### config.mk
export PLATFORM = ihp-sg13g2
export DESIGN_NAME = mux4_rr_scheduler
export DESIGN_NICKNAME = d
export VERILOG_FILES = /design/src/rtl/mux4_rr_scheduler_pkg.sv /design/src/rtl/mux4_rr_scheduler_rr_pick4.sv /design/src/rtl/mux4_rr_scheduler.sv
export SDC_FILE = /design/constraint.sdc
export NUM_CORES = 1
export LEC_CHECK = 0
export BUFFER_PORTS_ARGS = -buffer_cell sg13g2_buf_2
export CAP_MARGIN = 20
export CORE_MARGIN = 18
export CORE_UTILIZATION = 40
export CTS_CLUSTER_DIAMETER = 100
export CTS_CLUSTER_SIZE = 7
export DETAILED_ROUTE_END_ITERATION = 16
export PLACE_DENSITY = 0.63
export SYNTH_ARGS = -nofsm -noshare
export SYNTH_HDL_FRONTEND = slang
export SYNTH_SLANG_ARGS = --single-unit
### constraint.sdc
create_clock -name clk -period 1.05 [get_ports clk]
set_input_delay 0.105 -clock clk [delete_from_list [all_inputs] [get_ports clk]]
set_output_delay 0.105 -clock clk [all_outputs]
set_load 0.02 [all_outputs]
### src/rtl/mux4_rr_scheduler_pkg.sv
// Shared types and helpers for the 4-way round-robin mux scheduler.
// Latency: n/a (declarations only).
// Backpressure: n/a.
package mux4_rr_scheduler_pkg;

  localparam int N_REQ = 4;

  // Scheduler phases; the unused code 2'd3 is treated as IDLE by the top.
  typedef enum logic [1:0] {
    ST_IDLE  = 2'd0,
    ST_GRANT = 2'd1,
    ST_GAP   = 2'd2
  } state_t;

  // One-hot grant vector for a binary owner index.
  function automatic logic [N_REQ-1:0] onehot4(input logic [1:0] idx);
    logic [N_REQ-1:0] v;
    v      = '0;
    v[idx] = 1'b1;
    return v;
  endfunction

endpackage

### src/rtl/mux4_rr_scheduler_rr_pick4.sv
// Rotate-priority picker: first requester after 'last', wrapping, 'last' itself checked last.
// Latency: combinational.
// Backpressure: none; any=0 when no request is present.
// Ports: req[3:0] requests, last[1:0] previous owner -> any (some request), idx[1:0] winner.
module rr_pick4
  import mux4_rr_scheduler_pkg::*;
(
  input  logic [N_REQ-1:0] req,
  input  logic [1:0]       last,
  output logic             any,
  output logic [1:0]       idx
);

  // Walk from lowest priority (last+4 == last) up to highest (last+1) so the
  // final assignment that fires is the highest-priority requester.
  always_comb begin
    any = 1'b0;
    idx = 2'd0;
    for (int k = N_REQ; k >= 1; k--) begin
      if (req[last + 2'(k)]) begin
        any = 1'b1;
        idx = last + 2'(k);
      end
    end
  end

endmodule

### src/rtl/mux4_rr_scheduler.sv
// Round-robin owner scheduler driving sel/en of a shared 4:1 enabled mux.
// Latency: 1 cycle from request to grant; >=GAP_CYC en=0 cycles between different owners.
// Backpressure: owner held while req[owner]=1, preempted after MAX_BURST cycles only if others wait.
// Ports: clk, rst_n (async low), req[3:0] in; gnt[3:0] one-hot, sel[1:0], en, busy out (all registered).
module mux4_rr_scheduler
  import mux4_rr_scheduler_pkg::*;
#(
  parameter int MAX_BURST = 8,
  parameter int BURST_W   = 4,
  parameter int GAP_CYC   = 1,
  parameter int GAP_W     = 2
) (
  input  logic             clk,
  input  logic             rst_n,
  input  logic [N_REQ-1:0] req,
  output logic [N_REQ-1:0] gnt,
  output logic [1:0]       sel,
  output logic             en,
  output logic             busy
);

  localparam logic [BURST_W-1:0] BURST_LAST = BURST_W'(MAX_BURST - 1);
  localparam logic [GAP_W-1:0]   GAP_LAST   = GAP_W'(GAP_CYC - 1);

  state_t             r_state;
  logic [1:0]         r_last;
  logic [BURST_W-1:0] r_burst;
  logic [GAP_W-1:0]   r_gap;
  logic [N_REQ-1:0]   r_gnt;
  logic [1:0]         r_sel;
  logic               r_en;
  logic               r_busy;

  logic               w_any;
  logic [1:0]         w_idx;
  logic               w_owner_req;
  logic               w_others;
  logic               w_expire;
  logic               w_release;

  rr_pick4 u_pick (
    .req  (req),
    .last (r_last),
    .any  (w_any),
    .idx  (w_idx)
  );

  // r_sel doubles as the owner index while in GRANT.
  assign w_owner_req = req[r_sel];
  assign w_others    = |(req & ~onehot4(r_sel));
  assign w_expire    = (r_burst == BURST_LAST);
  // A drop coinciding with expiry is still a single release.
  assign w_release   = !w_owner_req || (w_expire && w_others);

  always_ff @(posedge clk or negedge rst_n) begin
    if (!rst_n) begin
      r_state <= ST_IDLE;
      r_last  <= 2'd3;
      r_burst <= '0;
      r_gap   <= '0;
      r_gnt   <= '0;
      r_sel   <= 2'd0;
      r_en    <= 1'b0;
      r_busy  <= 1'b0;
    end else begin
      case (r_state)
        ST_IDLE: begin
          if (w_any) begin
            r_state <= ST_GRANT;
            r_gnt   <= onehot4(w_idx);
            r_sel   <= w_idx;
            r_en    <= 1'b1;
            r_busy  <= 1'b1;
            r_burst <= '0;
          end
        end
        ST_GRANT: begin
          if (w_release) begin
            r_state <= ST_GAP;
            r_gnt   <= '0;
            r_en    <= 1'b0;
            r_last  <= r_sel;
            r_burst <= '0;
            r_gap   <= '0;
          end else if (w_expire) begin
            // Lone requester: restart the burst without a dead cycle.
            r_burst <= '0;
          end else begin
            r_burst <= r_burst + 1'b1;
          end
        end
        ST_GAP: begin
          if (r_gap == GAP_LAST) begin
            if (w_any) begin
              r_state <= ST_GRANT;
              r_gnt   <= onehot4(w_idx);
              r_sel   <= w_idx;
              r_en    <= 1'b1;
              r_burst <= '0;
            end else begin
              r_state <= ST_IDLE;
              r_busy  <= 1'b0;
            end
          end else begin
            r_gap <= r_gap + 1'b1;
          end
        end
        default: begin
          r_state <= ST_IDLE;
          r_gnt   <= '0;
          r_en    <= 1'b0;
          r_busy  <= 1'b0;
        end
      endcase
    end
  end

  assign gnt  = r_gnt;
  assign sel  = r_sel;
  assign en   = r_en;
  assign busy = r_busy;

endmodule

### ihp-sg13g2_excerpts/config.mk
# From ihp-sg13g2/config.mk (excerpt)
# The design's config.mk overrides what is set with ?=.
export DONT_USE_CELLS += \
sg13g2_lgcp_1 \
sg13g2_sighold \
sg13g2_slgcp_1 \
sg13g2_dfrbp_2
export IO_PLACER_V ?= Metal2
export IO_PLACER_H ?= Metal3
export CORE_MARGIN ?= 17.5
export PLACE_DENSITY ?= 0.65
export MIN_ROUTING_LAYER    ?= Metal2
export MAX_ROUTING_LAYER    ?= Metal5
### ihp-sg13g2_excerpts/tech.lef
# From ihp-sg13g2/lef/sg13g2_tech.lef (excerpt)
LAYER Metal2
  TYPE ROUTING ;
  DIRECTION VERTICAL ;
  PITCH 0.48 ;
  WIDTH 0.20 ;
END Metal2
LAYER Metal3
  TYPE ROUTING ;
  DIRECTION HORIZONTAL ;
  PITCH 0.42 ;
  WIDTH 0.20 ;
END Metal3
LAYER Metal4
  TYPE ROUTING ;
  DIRECTION VERTICAL ;
  PITCH 0.48 ;
  WIDTH 0.20 ;
END Metal4
LAYER Metal5
  TYPE ROUTING ;
  DIRECTION HORIZONTAL ;
  PITCH 0.42 ;
  WIDTH 0.20 ;
END Metal5
# From ihp-sg13g2/lef/sg13g2_stdcell.lef (excerpt)
SITE CoreSite
  CLASS CORE ;
  SIZE 0.48 BY 3.78 ;
END CoreSite
### ihp-sg13g2_excerpts/setRC.tcl
# From ihp-sg13g2/setRC.tcl (excerpt)
# kohm/um and pF/um, for estimates until the routed wires are extracted.
set_layer_rc -layer Metal2 -resistance 2.53519E-03 -capacitance 1.69121E-04
set_layer_rc -layer Metal3 -resistance 1.54329E-03 -capacitance 1.82832E-04
set_layer_rc -layer Metal4 -resistance 6.31424E-04 -capacitance 1.66454E-04
set_layer_rc -layer Metal5 -resistance 6.84051E-04 -capacitance 8.57431E-05
set_wire_rc -signal -resistance 2.07259E-03 -capacitance 1.73072E-04
set_wire_rc -clock -resistance 2.48603E-03 -capacitance 1.44812E-04
### ihp-sg13g2_excerpts/cells.lib
/* An excerpt, not the whole library; the values are those that the flow read. Cells: for some kinds
   of gate, the type with the most total area after synthesis (run 1). Some cells of the worst setup
   path after synthesis (run 1) are included. Delay tables are given for some arcs of that path, cut
   to the rows and columns near its slews and loads. Of an arc's conditions, only those that set its
   delay on the path are kept. The other tables are samples, cut to their first index points. Other
   cells, attributes and tables are omitted. */
/* ihp-sg13g2/lib/sg13g2_stdcell_typ_1p20V_25C.lib */
library (sg13g2_stdcell_typ_1p20V_25C) {
  delay_model : table_lookup;
  capacitive_load_unit (1,pf);
  leakage_power_unit : "1pW";
  time_unit : "1ns";
  voltage_unit : "1V";
  nom_temperature : 25;
  nom_voltage : 1.2;
  operating_conditions (sg13g2_stdcell_typ_1p20V_25C) {
    process : 1;
    temperature : 25;
    voltage : 1.2;
  }
  lu_table_template (TIMING_DELAY_7x7ds1) {
    variable_1 : input_net_transition;
    variable_2 : total_output_net_capacitance;
  }
  power_lut_template (passive_POWER_7x1ds1) {
    variable_1 : input_transition_time;
  }
  cell (sg13g2_a21o_1) {
    area : 12.7008;
    cell_leakage_power : 158.296;
    pin (X) {
      direction : "output";
      function : "((A1*A2)+B1)";
    }
    pin (A1) {
      direction : "input";
      capacitance : 0.00271758;
    }
    pin (A2) {
      direction : "input";
      capacitance : 0.00280734;
    }
    pin (B1) {
      direction : "input";
      capacitance : 0.00263163;
    }
  }
  cell (sg13g2_a21oi_2) {
    area : 14.5152;
    pin (Y) {
      direction : "output";
      function : "!((A1*A2)+B1)";
      timing () {
        related_pin : "A1";
        timing_sense : negative_unate;
        timing_type : combinational;
        cell_rise (TIMING_DELAY_7x7ds1) {
          index_1 ("0.0186, 0.0966");
          index_2 ("0.001, 0.0468");
          values ( \
            "0.0426892, 0.17852", \
            "0.0672979, 0.210893" \
          );
        }
      }
    }
    pin (A1) {
      direction : "input";
      capacitance : 0.00581304;
    }
    pin (A2) {
      direction : "input";
      capacitance : 0.00608028;
    }
    pin (B1) {
      direction : "input";
      capacitance : 0.00564011;
    }
  }
  cell (sg13g2_and3_1) {
    area : 12.7008;
    pin (X) {
      direction : "output";
      function : "(A*B*C)";
      timing () {
        related_pin : "C";
        timing_sense : positive_unate;
        timing_type : combinational;
        cell_fall (TIMING_DELAY_7x7ds1) {
          index_1 ("0.0186, 0.0966, 0.174");
          index_2 ("0.001, 0.0234, 0.039");
          values ( \
            "0.0691248, 0.127808, 0.163167", \
            "0.107598, 0.167, 0.202496", \
            "0.133672, 0.194448, 0.230026" \
          );
        }
      }
    }
    pin (A) {
      direction : "input";
      capacitance : 0.00253572;
    }
    pin (B) {
      direction : "input";
      capacitance : 0.00251441;
    }
    pin (C) {
      direction : "input";
      capacitance : 0.00252248;
    }
  }
  cell (sg13g2_dfrbpq_1) {
    area : 48.9888;
    cell_leakage_power : 510.516;
    pin (Q) {
      direction : "output";
      function : "IQ";
    }
    pin (CLK) {
      direction : "input";
      capacitance : 0.00276968;
      internal_power () {
        rise_power (passive_POWER_7x1ds1) {
          index_1 ("0.0186, 0.0966");
          values ( \
            "0.0110468, 0.0106605" \
          );
        }
      }
    }
    pin (D) {
      direction : "input";
      capacitance : 0.00141962;
    }
    pin (RESET_B) {
      direction : "input";
      capacitance : 0.00508666;
    }
    ff (IQ,IQN) {
      clear : "RESET_B'";
      clocked_on : "CLK";
      next_state : "D";
    }
  }
  cell (sg13g2_mux2_1) {
    area : 18.144;
    pin (X) {
      direction : "output";
      function : "(!S*A0)+(S*A1)";
      timing () {
        related_pin : "S";
        timing_sense : negative_unate;
        timing_type : combinational;
        when : "(A0 * !A1)";
        cell_fall (TIMING_DELAY_7x7ds1) {
          index_1 ("0.0966, 0.174, 0.3294");
          index_2 ("0.001, 0.0234");
          values ( \
            "0.171992, 0.237997", \
            "0.193266, 0.259153", \
            "0.223782, 0.289763" \
          );
        }
      }
    }
    pin (A0) {
      direction : "input";
      capacitance : 0.00278055;
    }
    pin (A1) {
      direction : "input";
      capacitance : 0.00288461;
    }
    pin (S) {
      direction : "input";
      capacitance : 0.00505031;
    }
  }
  cell (sg13g2_nand2_1) {
    area : 7.2576;
    cell_leakage_power : 81.2456;
    pin (Y) {
      direction : "output";
      function : "!(A*B)";
    }
    pin (A) {
      direction : "input";
      capacitance : 0.00288593;
    }
    pin (B) {
      direction : "input";
      capacitance : 0.00297812;
    }
  }
  cell (sg13g2_nor2_1) {
    area : 7.2576;
    cell_leakage_power : 82.9235;
    pin (Y) {
      direction : "output";
      function : "!(A+B)";
      timing () {
        related_pin : "A";
        timing_sense : negative_unate;
        timing_type : combinational;
        cell_fall (TIMING_DELAY_7x7ds1) {
          index_1 ("0.0186, 0.0966, 0.174");
          index_2 ("0.001, 0.0234");
          values ( \
            "0.025147, 0.0766595", \
            "0.0514367, 0.123247", \
            "0.0665129, 0.158645" \
          );
        }
      }
    }
    pin (A) {
      direction : "input";
      capacitance : 0.00304068;
    }
    pin (B) {
      direction : "input";
      capacitance : 0.00291906;
    }
  }
  cell (sg13g2_o21ai_1) {
    area : 9.072;
    cell_leakage_power : 126.64;
    pin (Y) {
      direction : "output";
      function : "!((A1+A2)*B1)";
    }
    pin (A1) {
      direction : "input";
      capacitance : 0.00337155;
    }
    pin (A2) {
      direction : "input";
      capacitance : 0.0033406;
    }
    pin (B1) {
      direction : "input";
      capacitance : 0.00320963;
    }
  }
}
[Word level (Yosys, flattened, before mapping)]
Cells that the tools add are included.
Cells by class
  multiplexer cells: 50
  magnitude comparators: 8
  eq/ne operators: 8
  add/sub/neg operators: 5
  reduce and logical (&&, ||, !) cells: 18
  bitwise operators: 3
Operator list (count)
  $mux W4: 7
  $pmux W4 S3: 2
  $mux W2: 11
  $lt A2 B3 Y1 const B: 6
  $mux W1: 18
  $bmux W1 S2: 5
  $ne A2 B2 Y1 const B: 4
  $pmux W2 S2: 2
  $reduce_and A2 Y1: 4
  $pmux W1 S3: 2
  $pmux W2 S3: 1
  $reduce_and A3 Y1: 2
  $add A2 B1 Y2 const B: 2
  $add A2 B2 Y2 const B: 2
  $add A4 B1 Y4 const B: 1
  $and A4 B4 Y4: 1
  $demux W1 S2: 2
  $eq A4 B3 Y1 const B: 1
  $ge A2 B1 Y1 const B: 2
  $logic_not A2 Y1: 2
  $not A4 Y4: 1
  $reduce_and A4 Y1: 1
  $reduce_bool A2 Y1: 2
  $reduce_or A4 Y1: 1
  8 further kinds: 10
Storage, ports and cells
  input port bits: 6
  output and inout port bits: 8
  register bits after elaboration: 18
  word-level logic and storage cells: 100

[Logic depth before layout (Yosys ltp)]
Gate-level depths: netlist (run 1).
  word-level depth: 13
  depth in mapped cells: 7
  gate-level depth less buffers: 5

[Hierarchy]
A second synthesis (run 1) with hierarchy kept.
Second synthesis, totals
  cell total of the unflattened synthesis: 106
  area, all modules: 1740.0 µm²
Modules (own cells, without submodules)
  mux4_rr_scheduler: times used 1, cells an instance 91, seq. area each 881.8 µm², area each 1598.5 µm²
  rr_pick4: times used 1, cells an instance 15, seq. area each 0.0 µm², area each 141.5 µm²

[Least setup slack after synthesis (run 1)]
No wires, ideal clock.
  kind: register -> register
  start point: register r_sel[1], in the netlist sel[1]
  end point: register r_last[1]
  setup time: 122 ps
  cell stages (with the launch flop): 6
  data required time: 928 ps
  path slack: -12 ps
  path buffers: 0
  arrival time: 940 ps
  period minus slack after synthesis: 1062 ps
  cell sequence: dfrbpq_1 > nor2_1 > and3_1 > or4_1 > a21oi_2 > mux2_1
Between the ends
  word-level cells in the longest chain between the ends: 10
  elaborated cells on any way between the ends: 14
  classes of those cells: order compare: 2; mux: 4; bitwise: 2; reduce/logical: 6
Ends and longest elaborated chain
  start, declared: line mux4_rr_scheduler.sv:30  | logic [1:0] r_sel;
  start signal, assigned: line mux4_rr_scheduler.sv:71  | r_sel <= w_idx;
  start signal, assigned: line mux4_rr_scheduler.sv:97  | r_sel <= w_idx;
  $lt A2 B3 Y1 (implied by the code) or $ge A2 B1 Y1 (tied branches): line mux4_rr_scheduler_pkg.sv:19  | v[idx] = 1'b1;
  $logic_and A1 B1 Y1 (implied by the code): line mux4_rr_scheduler_pkg.sv:19
  $mux W1 (implied by the code): line mux4_rr_scheduler_pkg.sv:19
  $demux W1 S2: line mux4_rr_scheduler_pkg.sv:19
  $not A4 Y4: line mux4_rr_scheduler.sv:50  | assign w_others = |(req & ~onehot4(r_sel));
  $and A4 B4 Y4: line mux4_rr_scheduler.sv:50
  $reduce_or A4 Y1: line mux4_rr_scheduler.sv:50
  $logic_and A1 B1 Y1: line mux4_rr_scheduler.sv:53  | assign w_release = !w_owner_req || (w_expire && w_others);
  $logic_or A1 B1 Y1: line mux4_rr_scheduler.sv:53
  $reduce_and A2 Y1 (no line)
  end signal, assigned: line mux4_rr_scheduler.sv:82  | r_last <= r_sel;
  end, declared: line mux4_rr_scheduler.sv:26  | logic [1:0] r_last;
Parallel ways exist; a longest one is shown, timed or not. The select of a mux whose other input is x is not followed.
A chain may end at the register's enable or synchronous reset.

[Final worst setup path (run 1)]
  start point: register r_sel[0], in the netlist sel[0]
  end point: register r_gap[0]
Between the ends
  word-level cells in the longest chain between the ends: 11
  elaborated cells on any way between the ends: 15
  classes of those cells: order compare: 2; eq/ne: 1; mux: 4; bitwise: 2; reduce/logical: 6
Ends and longest elaborated chain
  $lt A2 B3 Y1 (implied by the code) or $ge A2 B1 Y1 (tied branches): line mux4_rr_scheduler_pkg.sv:19
  $logic_and A1 B1 Y1 (implied by the code): line mux4_rr_scheduler_pkg.sv:19
  $mux W1 (implied by the code): line mux4_rr_scheduler_pkg.sv:19
  $demux W1 S2: line mux4_rr_scheduler_pkg.sv:19
  $not A4 Y4: line mux4_rr_scheduler.sv:50
  $and A4 B4 Y4: line mux4_rr_scheduler.sv:50
  $reduce_or A4 Y1: line mux4_rr_scheduler.sv:50
  $logic_and A1 B1 Y1: line mux4_rr_scheduler.sv:53
  $logic_or A1 B1 Y1 *: line mux4_rr_scheduler.sv:53
  $ne A2 B2 Y1 (no line) *
  $reduce_and A3 Y1 (no line) *
  end signal, assigned: line mux4_rr_scheduler.sv:105  | r_gap <= r_gap + 1'b1;
  end, declared: line mux4_rr_scheduler.sv:28  | logic [GAP_W-1:0] r_gap;
Mark *: on every way between the ends. The rest lies on a longest branch, timed or not. The select of a mux whose other input is x is not followed.

[The excerpt's cells in the synthesized netlist (run 1)]
Instances and area
  dfrbpq_1: count 18, area 881.8 µm²
  o21ai_1: count 12, area 108.9 µm²
  nor2_1: count 11, area 79.8 µm²
  a21o_1: count 6, area 76.2 µm²
  nand2_1: count 9, area 65.3 µm²
  mux2_1: count 3, area 54.4 µm²
  and3_1: count 2, area 25.4 µm²
  a21oi_2: count 1, area 14.5 µm²
  other types (19): count 49, area 538.9 µm²
  all cells: count 111, area 1845.2 µm²

[Cell delays on the worst setup path before layout (run 1)]
No wires, ideal clock.
Launch
  kind: register -> register
  clock arrival at the launching flip-flop: 0.0000 ns
Arcs
  dfrbpq_1: pins CLK -> Q, edges rise -> rise, input transition 0.0000 ns, fanout 5, load 0.0387 pF, arc delay 0.2550 ns, arrival at the output 0.2550 ns
  nor2_1: pins A -> Y, edges rise -> fall, input transition 0.1644 ns, fanout 1, load 0.0025 pF, arc delay 0.0705 ns, arrival at the output 0.3255 ns
  and3_1: pins C -> X, edges fall -> fall, input transition 0.0454 ns, fanout 2, load 0.0084 pF, arc delay 0.1018 ns, arrival at the output 0.4273 ns
  or4_1: pins A -> X, edges fall -> fall, input transition 0.0396 ns, fanout 2, load 0.0088 pF, arc delay 0.2236 ns, arrival at the output 0.6508 ns
  a21oi_2: pins A1 -> Y, edges fall -> rise, input transition 0.0605 ns, fanout 5, load 0.0195 pF, arc delay 0.1123 ns, arrival at the output 0.7632 ns
  mux2_1: pins S -> X, edges rise -> fall, input transition 0.1091 ns, fanout 1, load 0.0014 pF, arc delay 0.1767 ns, arrival at the output 0.9399 ns
End of the path
  arrival time: 0.9399 ns
  data required time: 0.9280 ns
  path slack: -0.0119 ns

==> results.json, run 1 <==
{
  "outcome": "finished, violations left",
  "violations": "negative setup slack",
  "wl_um": 3515,
  "startpoint_type": "register",
  "final_cells": 164,
  "cts_sinks": 18,
  "grt_usage_pct": 5.043,
  "r2r-start": "sel[0]",
  "fin_worst_skew_ns": 0.008425,
  "r2r_end": "r_gap[0]",
  "cts_root_buffer": "buf_2",
  "fin_util_pct": 51.73,
  "critPathArrivalTime_ns": 1.18,
  "layout-drive-gt1-share_pct": 21.34,
  "ys_warn_count": 1,
  "drt-metal2-wl_um": 2011,
  "wl_per_cell_um": 21.43,
  "cts-buffers-inserted": 5,
  "cts.htree.levels": 2,
  "crit_buf_inv": 1,
  "antenna_found_initial": 0,
  "cp_slowest_cell": "dfrbpq_2",
  "fmax_mhz": 907.8,
  "syn_to_final_growth_pct": 21.93,
  "seqCellArea_um2": 887.2,
  "period_needed_ns": 1.102,
  "fill_cells": 269,
  "syn_area_um2": 1845,
  "synth_seq_area_share_pct": 47.79,
  "cp-endpoint": "r_gap[0]",
  "die_area_um2": 10800,
  "grt_max_degree": 9,
  "r2r_cells": 6,
  "ios": 14,
  "synth_cells": 111,
  "setup_viol": 7,
  "taps": 0,
  "gp_congestion": 0.4689,
  "coreArea_um2": 4349,
  "clock_latency_ns": 0.20,
  "synth_nets": 117,
  "synth.most_common_cell": "dfrbpq_1",
  "diodes": 0,
  "multiInputGateArea_um2": 872.7,
  "syn_avg_cell_area_um2": 16.62,
  "crit_type": "reg2reg",
  "cts_tree": "built",
  "fin_hold_ws_ns": 0.09495,
  "worstSetupStartpoint": "sel[0]",
  "drtPass1Iterations": 4,
  "drv_fanout": 0,
  "routed_via_density": 5.787,
  "fin_ws_ns": -0.05159,
  "powerDensity_nw_per_um2": 1204,
  "worst-path-stages": 6,
  "worst_pin_slew_ns": 0.2465,
  "vias": 949,
  "synth_top_area_share_pct": 47.79,
  "cts_buffer_depth": 2,
  "route.metal4.wl_um": 94,
  "dpl.hpwl_um": 2792,
  "maxSlewViolCount": 0,
  "wl_metal3_um": 1409,
  "ys_types": 27,
  "slew_headroom_pct": 90.17,
  "start_util_pct": 42.43,
  "p_leak_nw": 138.3,
  "final_nets": 169,
  "synthTopCellsByArea": "dfrbpq_1 48%, o21ai_1 5.9%, nor2_1 4.3%, a21o_1 4.1%, nand2_1 3.5%",
  "place_ws_ns": -0.09165,
  "netlist_top_cells_count": "18 x dfrbpq_1, 12 x o21ai_1, 11 x nor2_1",
  "fp-row-count": 17,
  "worstPathRequired_ns": 1.13,
  "grt_pass1_vias": 975,
  "first_iter_violations": 53,
  "rsz0062_at_grt": "true",
  "grt_pass1_wl_um": 5882,
  "die_w_um": 103.9,
  "min_path_type": "in2async",
  "synth-seq-cells": 18,
  "ys.flop_type": "dfrbpq_1",
  "fin_crit_sh_pct": 104.9,
  "r2r_setup_slack_ns": -0.05,
  "critPathCaptureType": "register",
  "post-route-drc-count": 0,
  "crit_family": "simple AND/OR/NAND/NOR gates",
  "critPathMaxFanout": 4,
  "port_buffers": 13,
  "slowest_delay_ns": 0.21,
  "die_y_um": 103.9,
  "postRouteAntennaNets": 0,
  "yosys.area.top_type": "dfrbpq_1",
  "clk_pin_slew_ns": 0.07,
  "cap_violations": 0,
  "max-vdd-ir-drop_uv": 13690,
  "grt.overflow.total": 0,
  "setup_tns_ns": -0.1543,
  "hold_viol": 0,
  "cts_hold_buf": 0,
  "dp.cells": 152,
  "crit_path_cell_trace": "mux2_1 -> nor4_2 -> or4_1 -> a21oi_2 -> buf_2 -> o21ai_1"
}
## flip-flops by register name, summed over array words and instances, names as in the netlist
register	flops
busy	1
en	1
gnt	4
r_burst	4
r_gap	2
r_last	2
r_state	2
sel	2
## how the worst min path moves through the flow
| stage | start | endpoint | slack [ns] | cells past startpoint |
|---|---|---|---|---|
| after CTS | rst_n | gnt[3] | 0.09 | 1 |
| after global routing | rst_n | gnt[2] | 0.07 | 1 |
| after global placement | r_burst[3] | r_burst[3] | 0.28 | 2 |
| after floorplan | rst_n | busy | 0.20 | 0 |
| final | rst_n | gnt[3] | 0.09 | 1 |
| after detailed placement | rst_n | gnt[3] | 0.29 | 1 |
## per-layer routing
metal / part of all wire, % / track usage [%]
Metal2: 57 / 13.85
Metal3: 40 / 7.203
Metal4: 2.7 / 0
Metal5: 0 / 0
## through the flow
step                      power [mW]  cell area (µm²)
final                          2.709             2250
after detailed placement       2.419             2146
after CTS                      2.699             2224
after global placement         2.395             2146
after floorplan                2.024             1851
after global routing           2.902             2250
## cells by family (layout without fill, tap and decap cells)
logic type             count (synthesis)  count (layout)  share of synthesized area (%)
buffers and inverters                 11              64                          5.310
AO/OA/AOI/OAI                         26              26                          15.14
multiplexers                           4               4                          5.015
flip-flops                            18              18                          47.79
AND/OR/NAND/NOR                       52              52                          26.75
## cells in the final DEF (no fill, tap or decap), drive strengths merged, types with 4 or more instances in the layout
master,n
a21o,6
a21oi,5
buf,54
dfrbpq,18
inv,10
nand2,9
nand2b,7
nand3,4
nor2,11
nor2b,5
nor4,4
o21ai,12
## report_power, final
group / switching (mW) / internal (mW)
Combinational: 0.524 / 0.497
Clock: 0.165 / 0.111
Sequential: 0.121 / 1.29
## area by class of cell
cell class | instances | area share [%]
Sequential cell | 18 | 39.44
Clock inverter | 2 | 0.4839
Timing Repair Buffer | 48 | 17.02
Multi-Input combinational cell | 82 | 38.79
Clock buffer | 6 | 2.339
Inverter | 8 | 1.935
## repair_timing
item,4_1_cts,5_1_grt
resized for setup,0,4
endpoints found under the setup margin,13,16
pin swaps,4,11
hold endpoints to repair,0,0
setup buffers,2,2
No activity file was read; power rests on OpenSTA's default activity.
==> run 2: changes to the inputs <==
--- a/config.mk
+++ b/config.mk
@@ -12,7 +12,9 @@
 export CTS_CLUSTER_DIAMETER = 100
 export CTS_CLUSTER_SIZE = 7
 export DETAILED_ROUTE_END_ITERATION = 16
-export PLACE_DENSITY = 0.63
+export GPL_ROUTABILITY_DRIVEN = 0
+export PLACE_DENSITY = 0.6
+export SKIP_CTS_REPAIR_TIMING = 1
 export SYNTH_ARGS = -nofsm -noshare
 export SYNTH_HDL_FRONTEND = slang
 export SYNTH_SLANG_ARGS = --single-unit
==> constraint.sdc (replaced) <==
create_clock -name clk -period 1.04 [get_ports clk]
set_input_delay 0.104 -clock clk [delete_from_list [all_inputs] [get_ports clk]]
set_output_delay 0.104 -clock clk [all_outputs]
set_load 0.02 [all_outputs]
==> run 2 against run 1 <==
Compared with the run above: the flow still finishes with violations (negative setup slack); clock skew decreased by 0.0021 ns; clock-buffer cell count unchanged; register-to-register slack about the same; flip-flop and latch count unchanged; sequential share of layout area decreased by 0.11 points; total power increased by 1.8%; first-iteration DRC count decreased by 3.8%; critical endpoint is now r_last[1]; highest routed layer unchanged.
==> results.json, run 2 (synthesized netlist as in run 1, its figures left out) <==
{
  "outcome": "finished, violations left",
  "violations": "negative setup slack",
  "crit_buf_inv": 0,
  "clock_latency_ns": 0.19,
  "place_area_um2": 2130,
  "dpl.hpwl_um": 2629,
  "cap_violations": 0,
  "fp-row-count": 17,
  "coreArea_um2": 4349,
  "fin_ws_ns": -0.04036,
  "maxSlewViolCount": 0,
  "fin_crit_sh_pct": 103.9,
  "crit_family": "simple AND/OR/NAND/NOR gates",
  "max-vdd-ir-drop_uv": 17920,
  "startpoint_type": "register",
  "powerDensity_nw_per_um2": 1219,
  "worstPathRequired_ns": 1.12,
  "crit_type": "reg2reg",
  "layout-drive-gt1-share_pct": 20.73,
  "place_ws_ns": -0.06924,
  "grt_pass1_vias": 972,
  "final_nets": 169,
  "critPathArrivalTime_ns": 1.16,
  "slew_headroom_pct": 89.30,
  "postRouteAntennaNets": 0,
  "port_buffers": 13,
  "cts_tree": "built",
  "vias": 939,
  "cp_slowest_cell": "or4_1",
  "cts.htree.levels": 2,
  "die_area_um2": 10800,
  "p_leak_nw": 136.6,
  "worst_pin_slew_ns": 0.2683,
  "grt_usage_pct": 4.742,
  "first_iter_violations": 51,
  "final_area_um2": 2261,
  "period_needed_ns": 1.080,
  "fmax_mhz": 925.6,
  "taps": 0,
  "wl_per_cell_um": 20.48,
  "wl_um": 3358,
  "antenna_found_initial": 0,
  "grt_max_degree": 8,
  "ios": 14,
  "critPathCaptureType": "register",
  "crit_path_cell_trace": "nand3_1 -> nand2b_2 -> or4_1 -> a21oi_2 -> mux2_1",
  "routed_via_density": 5.726,
  "die_w_um": 103.9,
  "drv_fanout": 0,
  "grt_pass1_wl_um": 5551,
  "start_util_pct": 42.43,
  "clk_pin_slew_ns": 0.06,
  "mostFrequentLayoutCell": "buf_1",
  "diodes": 0,
  "drtPass1Iterations": 4,
  "post-route-drc-count": 0,
  "min_path_type": "in2async",
  "r2r_cells": 5,
  "cts_root_buffer": "buf_2",
  "syn_to_final_growth_pct": 22.52,
  "grt.overflow.total": 0,
  "cts-buffers-inserted": 5,
  "die_y_um": 103.9,
  "cts_buffer_depth": 2,
  "critPathMaxFanout": 4,
  "hold_viol": 0,
  "fin_worst_skew_ns": 0.006330,
  "rsz0062_at_grt": "true",
  "setup_viol": 8,
  "final_cell_mix": "31 x buf_1, 22 x buf_2, 14 x dfrbpq_1, 12 x o21ai_1, 11 x nor2_1",
  "cts_sinks": 18,
  "slowest_delay_ns": 0.23,
  "worst-path-stages": 5
}
## run 2: changes by cell type in the layout (fill, tap and decap cells not counted)
cell and change:
buf_2 -2, buf_1 +1, buf_8 +1, dfrbpq_1 -1, dfrbpq_2 +1, nor2b_1 +1, nor2b_2 -1
## run 2: final timing paths
path	start	endpoint	slack, ns
min in group clk	r_burst[3]	r_burst[3]	0.30
hold / removal	rst_n	sel[0]	0.12
setup reg to reg	r_burst[0]	r_last[1]	-0.04
setup / recovery	r_burst[0]	r_last[1]	-0.04
hold reg to reg	r_burst[3]	r_burst[3]	0.30
max in group asynchronous	rst_n	r_burst[1]	0.64
## run 2: metal layers
metal,routed length [µm],part of all wire [%],GRT usage (%)
Metal2,1908,57,12.31
Metal3,1411,42,7.304
Metal4,37,1.1,0
Metal5,0,0,0
## run 2: where the power goes
group | internal (mW) | switching (mW)
Clock | 0.112 | 0.156
Combinational | 0.529 | 0.536
Sequential | 1.30 | 0.119
## run 2: per-stage QoR
stage,total power [mW],TNS (ns),instances,util (%),hold WS (ns)
final,2.757,-0.2107,164,51.98,0.1202
after global routing,2.932,-0.9617,164,51.98,0.1058
after CTS,2.690,-0.4967,158,50.44,0.1189
after detailed placement,2.420,-0.3967,150,48.98,0.2861
after global placement,2.400,-0.02377,150,48.98,0.2787
after floorplan,2.043,0,111,-,0.2010
## run 2: cell type report
cell class | instances | area (µm²)
Fill cell | 277 | 2088
Clock buffer | 6 | 52.62
Sequential cell | 18 | 889.1
Multi-Input combinational cell | 82 | 869.1
Timing Repair Buffer | 48 | 395.5
Clock inverter | 2 | 10.89
Inverter | 8 | 43.55
==> run 3: changes to the inputs <==
--- a/config.mk
+++ b/config.mk
@@ -5,6 +5,7 @@
 export SDC_FILE = /design/constraint.sdc
 export NUM_CORES = 1
 export LEC_CHECK = 0
+export ABC_AREA = 1
 export BUFFER_PORTS_ARGS = -buffer_cell sg13g2_buf_2
 export CAP_MARGIN = 20
 export CORE_MARGIN = 18
==> constraint.sdc (replaced) <==
create_clock -name clk -period 1.04 [get_ports clk]
set_input_delay 0.156 -clock clk [delete_from_list [all_inputs] [get_ports clk]]
set_output_delay 0.156 -clock clk [all_outputs]
set_load 0.005 [all_outputs]
==> run 3 against run 2 <==
Compared with the run above: the flow still finishes with violations (negative setup slack); synthesized cell count rose by 32%; clock-buffer cell count fell by 1; setup slack got worse by 0.12 ns; register-to-register slack got worse by 0.12 ns; flip-flop and latch count did not move; non-clock buffer count rose by 6; critical endpoint is now sel[0].
==> results.json, run 3 <==
{
  "syn_area_um2": 1931,
  "routed_via_density": 5.223,
  "coreArea_um2": 4703,
  "antenna_found_initial": 0,
  "cap_violations": 0,
  "slew_headroom_pct": 92.59,
  "p_leak_nw": 147.9,
  "synth-seq-cells": 18,
  "grt_usage_pct": 4.712,
  "cts_buffer_depth": 2,
  "worstPathRequired_ns": 1.11,
  "cts_tree": "built",
  "critPathCaptureType": "register",
  "fmax_mhz": 834.4,
  "first_iter_violations": 73,
  "critPathMaxFanout": 7,
  "start_util_pct": 41.05,
  "fin_ws_ns": -0.1585,
  "grt.overflow.total": 0,
  "syn_to_final_growth_pct": 31.58,
  "cts-buffers-inserted": 5,
  "min_path_type": "in2async",
  "taps": 0,
  "worst_pin_slew_ns": 0.1858,
  "cts_sinks": 18,
  "drtPass1Iterations": 4,
  "max-vdd-ir-drop_uv": 15530,
  "fin_crit_sh_pct": 115.2,
  "vias": 1076,
  "cts.htree.levels": 2,
  "crit_type": "reg2reg",
  "dp.cells": 193,
  "drv_fanout": 0,
  "postRouteAntennaNets": 0,
  "layout-drive-gt1-share_pct": 35.44,
  "grt_max_degree": 8,
  "fin_worst_skew_ns": 0.004512,
  "synth_cells": 147,
  "ys_types": 19,
  "die_area_um2": 11120,
  "violations": "negative setup slack",
  "final_nets": 212,
  "final_cells": 206,
  "clock_latency_ns": 0.19,
  "hold_viol": 0,
  "grt_pass1_wl_um": 5623,
  "port_buffers": 13,
  "wl_um": 3646,
  "synthTopCellsByArea": "dfrbpq_1 46%, nand2_1 13%, nor2_1 7.5%, inv_1 6.2%, a21oi_1 4.7%",
  "synth_nets": 153,
  "yosys.area.top_type": "dfrbpq_1",
  "mostFrequentLayoutCell": "buf_1",
  "die_w_um": 105.5,
  "netlist_top_cells_count": "35 x nand2_1, 22 x inv_1, 20 x nor2_1",
  "outcome": "finished, violations left",
  "grt_pass1_vias": 1049,
  "synth.most_common_cell": "nand2_1",
  "diodes": 0,
  "ys.flop_type": "dfrbpq_1",
  "ios": 14,
  "ys_warn_count": 1,
  "synth_seq_area_share_pct": 45.68,
  "powerDensity_nw_per_um2": 1290,
  "dpl.hpwl_um": 2764,
  "startpoint_type": "register",
  "synth_top_area_share_pct": 45.68,
  "setup_viol": 14,
  "clk_pin_slew_ns": 0.06,
  "setup_tns_ns": -1.190,
  "fin_util_pct": 54.01,
  "post-route-drc-count": 0,
  "period_needed_ns": 1.198,
  "maxSlewViolCount": 0,
  "syn_avg_cell_area_um2": 13.13,
  "critPathArrivalTime_ns": 1.27,
  "die_y_um": 105.5,
  "final_cell_mix": "29 x buf_1, 27 x buf_2, 25 x nand2_1, 18 x inv_1, 15 x dfrbpq_1",
  "rsz0062_at_grt": "true",
  "cts_root_buffer": "buf_2",
  "fp-row-count": 18,
  "wl_per_cell_um": 17.70
}
## run 3: cell count changes after synthesis, sizes merged, moves of 3 or more
cell	delta
a221oi	-3
a21oi	+5
or2	-3
nand3	+6
inv	+15
nor3	+5
a21o	-5
nor2	+10
mux2	-3
and2	-3
nand2	+27
nor4	-4
nand2b	-4
## run 3: cell families (layout without fill, tap and decap cells)
group	Yosys count	in the layout	share of synthesized area, %
buffers and inverters	25	84	9.398
flip-flops	18	18	45.68
AO/OA/AOI/OAI	21	21	10.06
AND/OR/NAND/NOR	82	82	34.12
XOR/XNOR	1	1	0.7519
## run 3: layout make-up
| type | count | area [µm²] |
|---|---|---|
| fill | 281 | 2163 |
| multi-input combinational | 104 | 987.0 |
| sequential | 18 | 887.2 |
| timing repair buffer | 54 | 471.7 |
| inverter | 23 | 137.9 |
| clock buffer | 5 | 45.36 |
| clock inverter | 2 | 10.89 |
## run 3: worst max-delay path: stages (launching register included)
cell and delay (ns):
dfrbpq_2 0.24, buf_8 0.09, o21ai_1 0.14, buf_2 0.12, nand2_2 0.04, nand3_1 0.05, nand3_1 0.16, nand2_2 0.07
buf_2 0.08, nor2_2 0.03, a21oi_1 0.05
## run 3: worst paths after layout
| check | from | end | slack [ns] | cells past startpoint |
|---|---|---|---|---|
| max | r_last[0] | sel[0] | -0.16 | 10 |
| min in group clk | en | en | 0.29 | 2 |
| min | rst_n | en | 0.19 | 1 |
| min reg2reg | en | en | 0.29 | 2 |
| max reg2reg | r_last[0] | sel[0] | -0.16 | 10 |
| max in group asynchronous | rst_n | gnt[0] | 0.61 | 2 |
## run 3: routing by layer
metal   routed length, µm  GRT usage, %
Metal2               2055         11.91
Metal3               1507         7.483
Metal4                 84             0
Metal5                  0             0
## run 3: metrics by stage
step / worst slack, ns / instance area [µm²] / hold slack [ns] / power (mW)
floorplan: -0.01728 / 1932 / 0.2530 / 2.208
global placement: -0.09053 / 2255 / 0.2733 / 2.632
detailed placement: -0.1374 / 2255 / 0.2729 / 2.654
CTS: -0.1409 / 2312 / 0.1743 / 2.910
global route: -0.2252 / 2540 / 0.1622 / 3.505
finish: -0.1585 / 2540 / 0.1858 / 3.276
## run 3: power breakdown
group,total [mW],switching (mW),internal (mW)
registers,1.41,0.130,1.28
logic,1.61,0.847,0.762
clock network,0.253,0.151,0.101
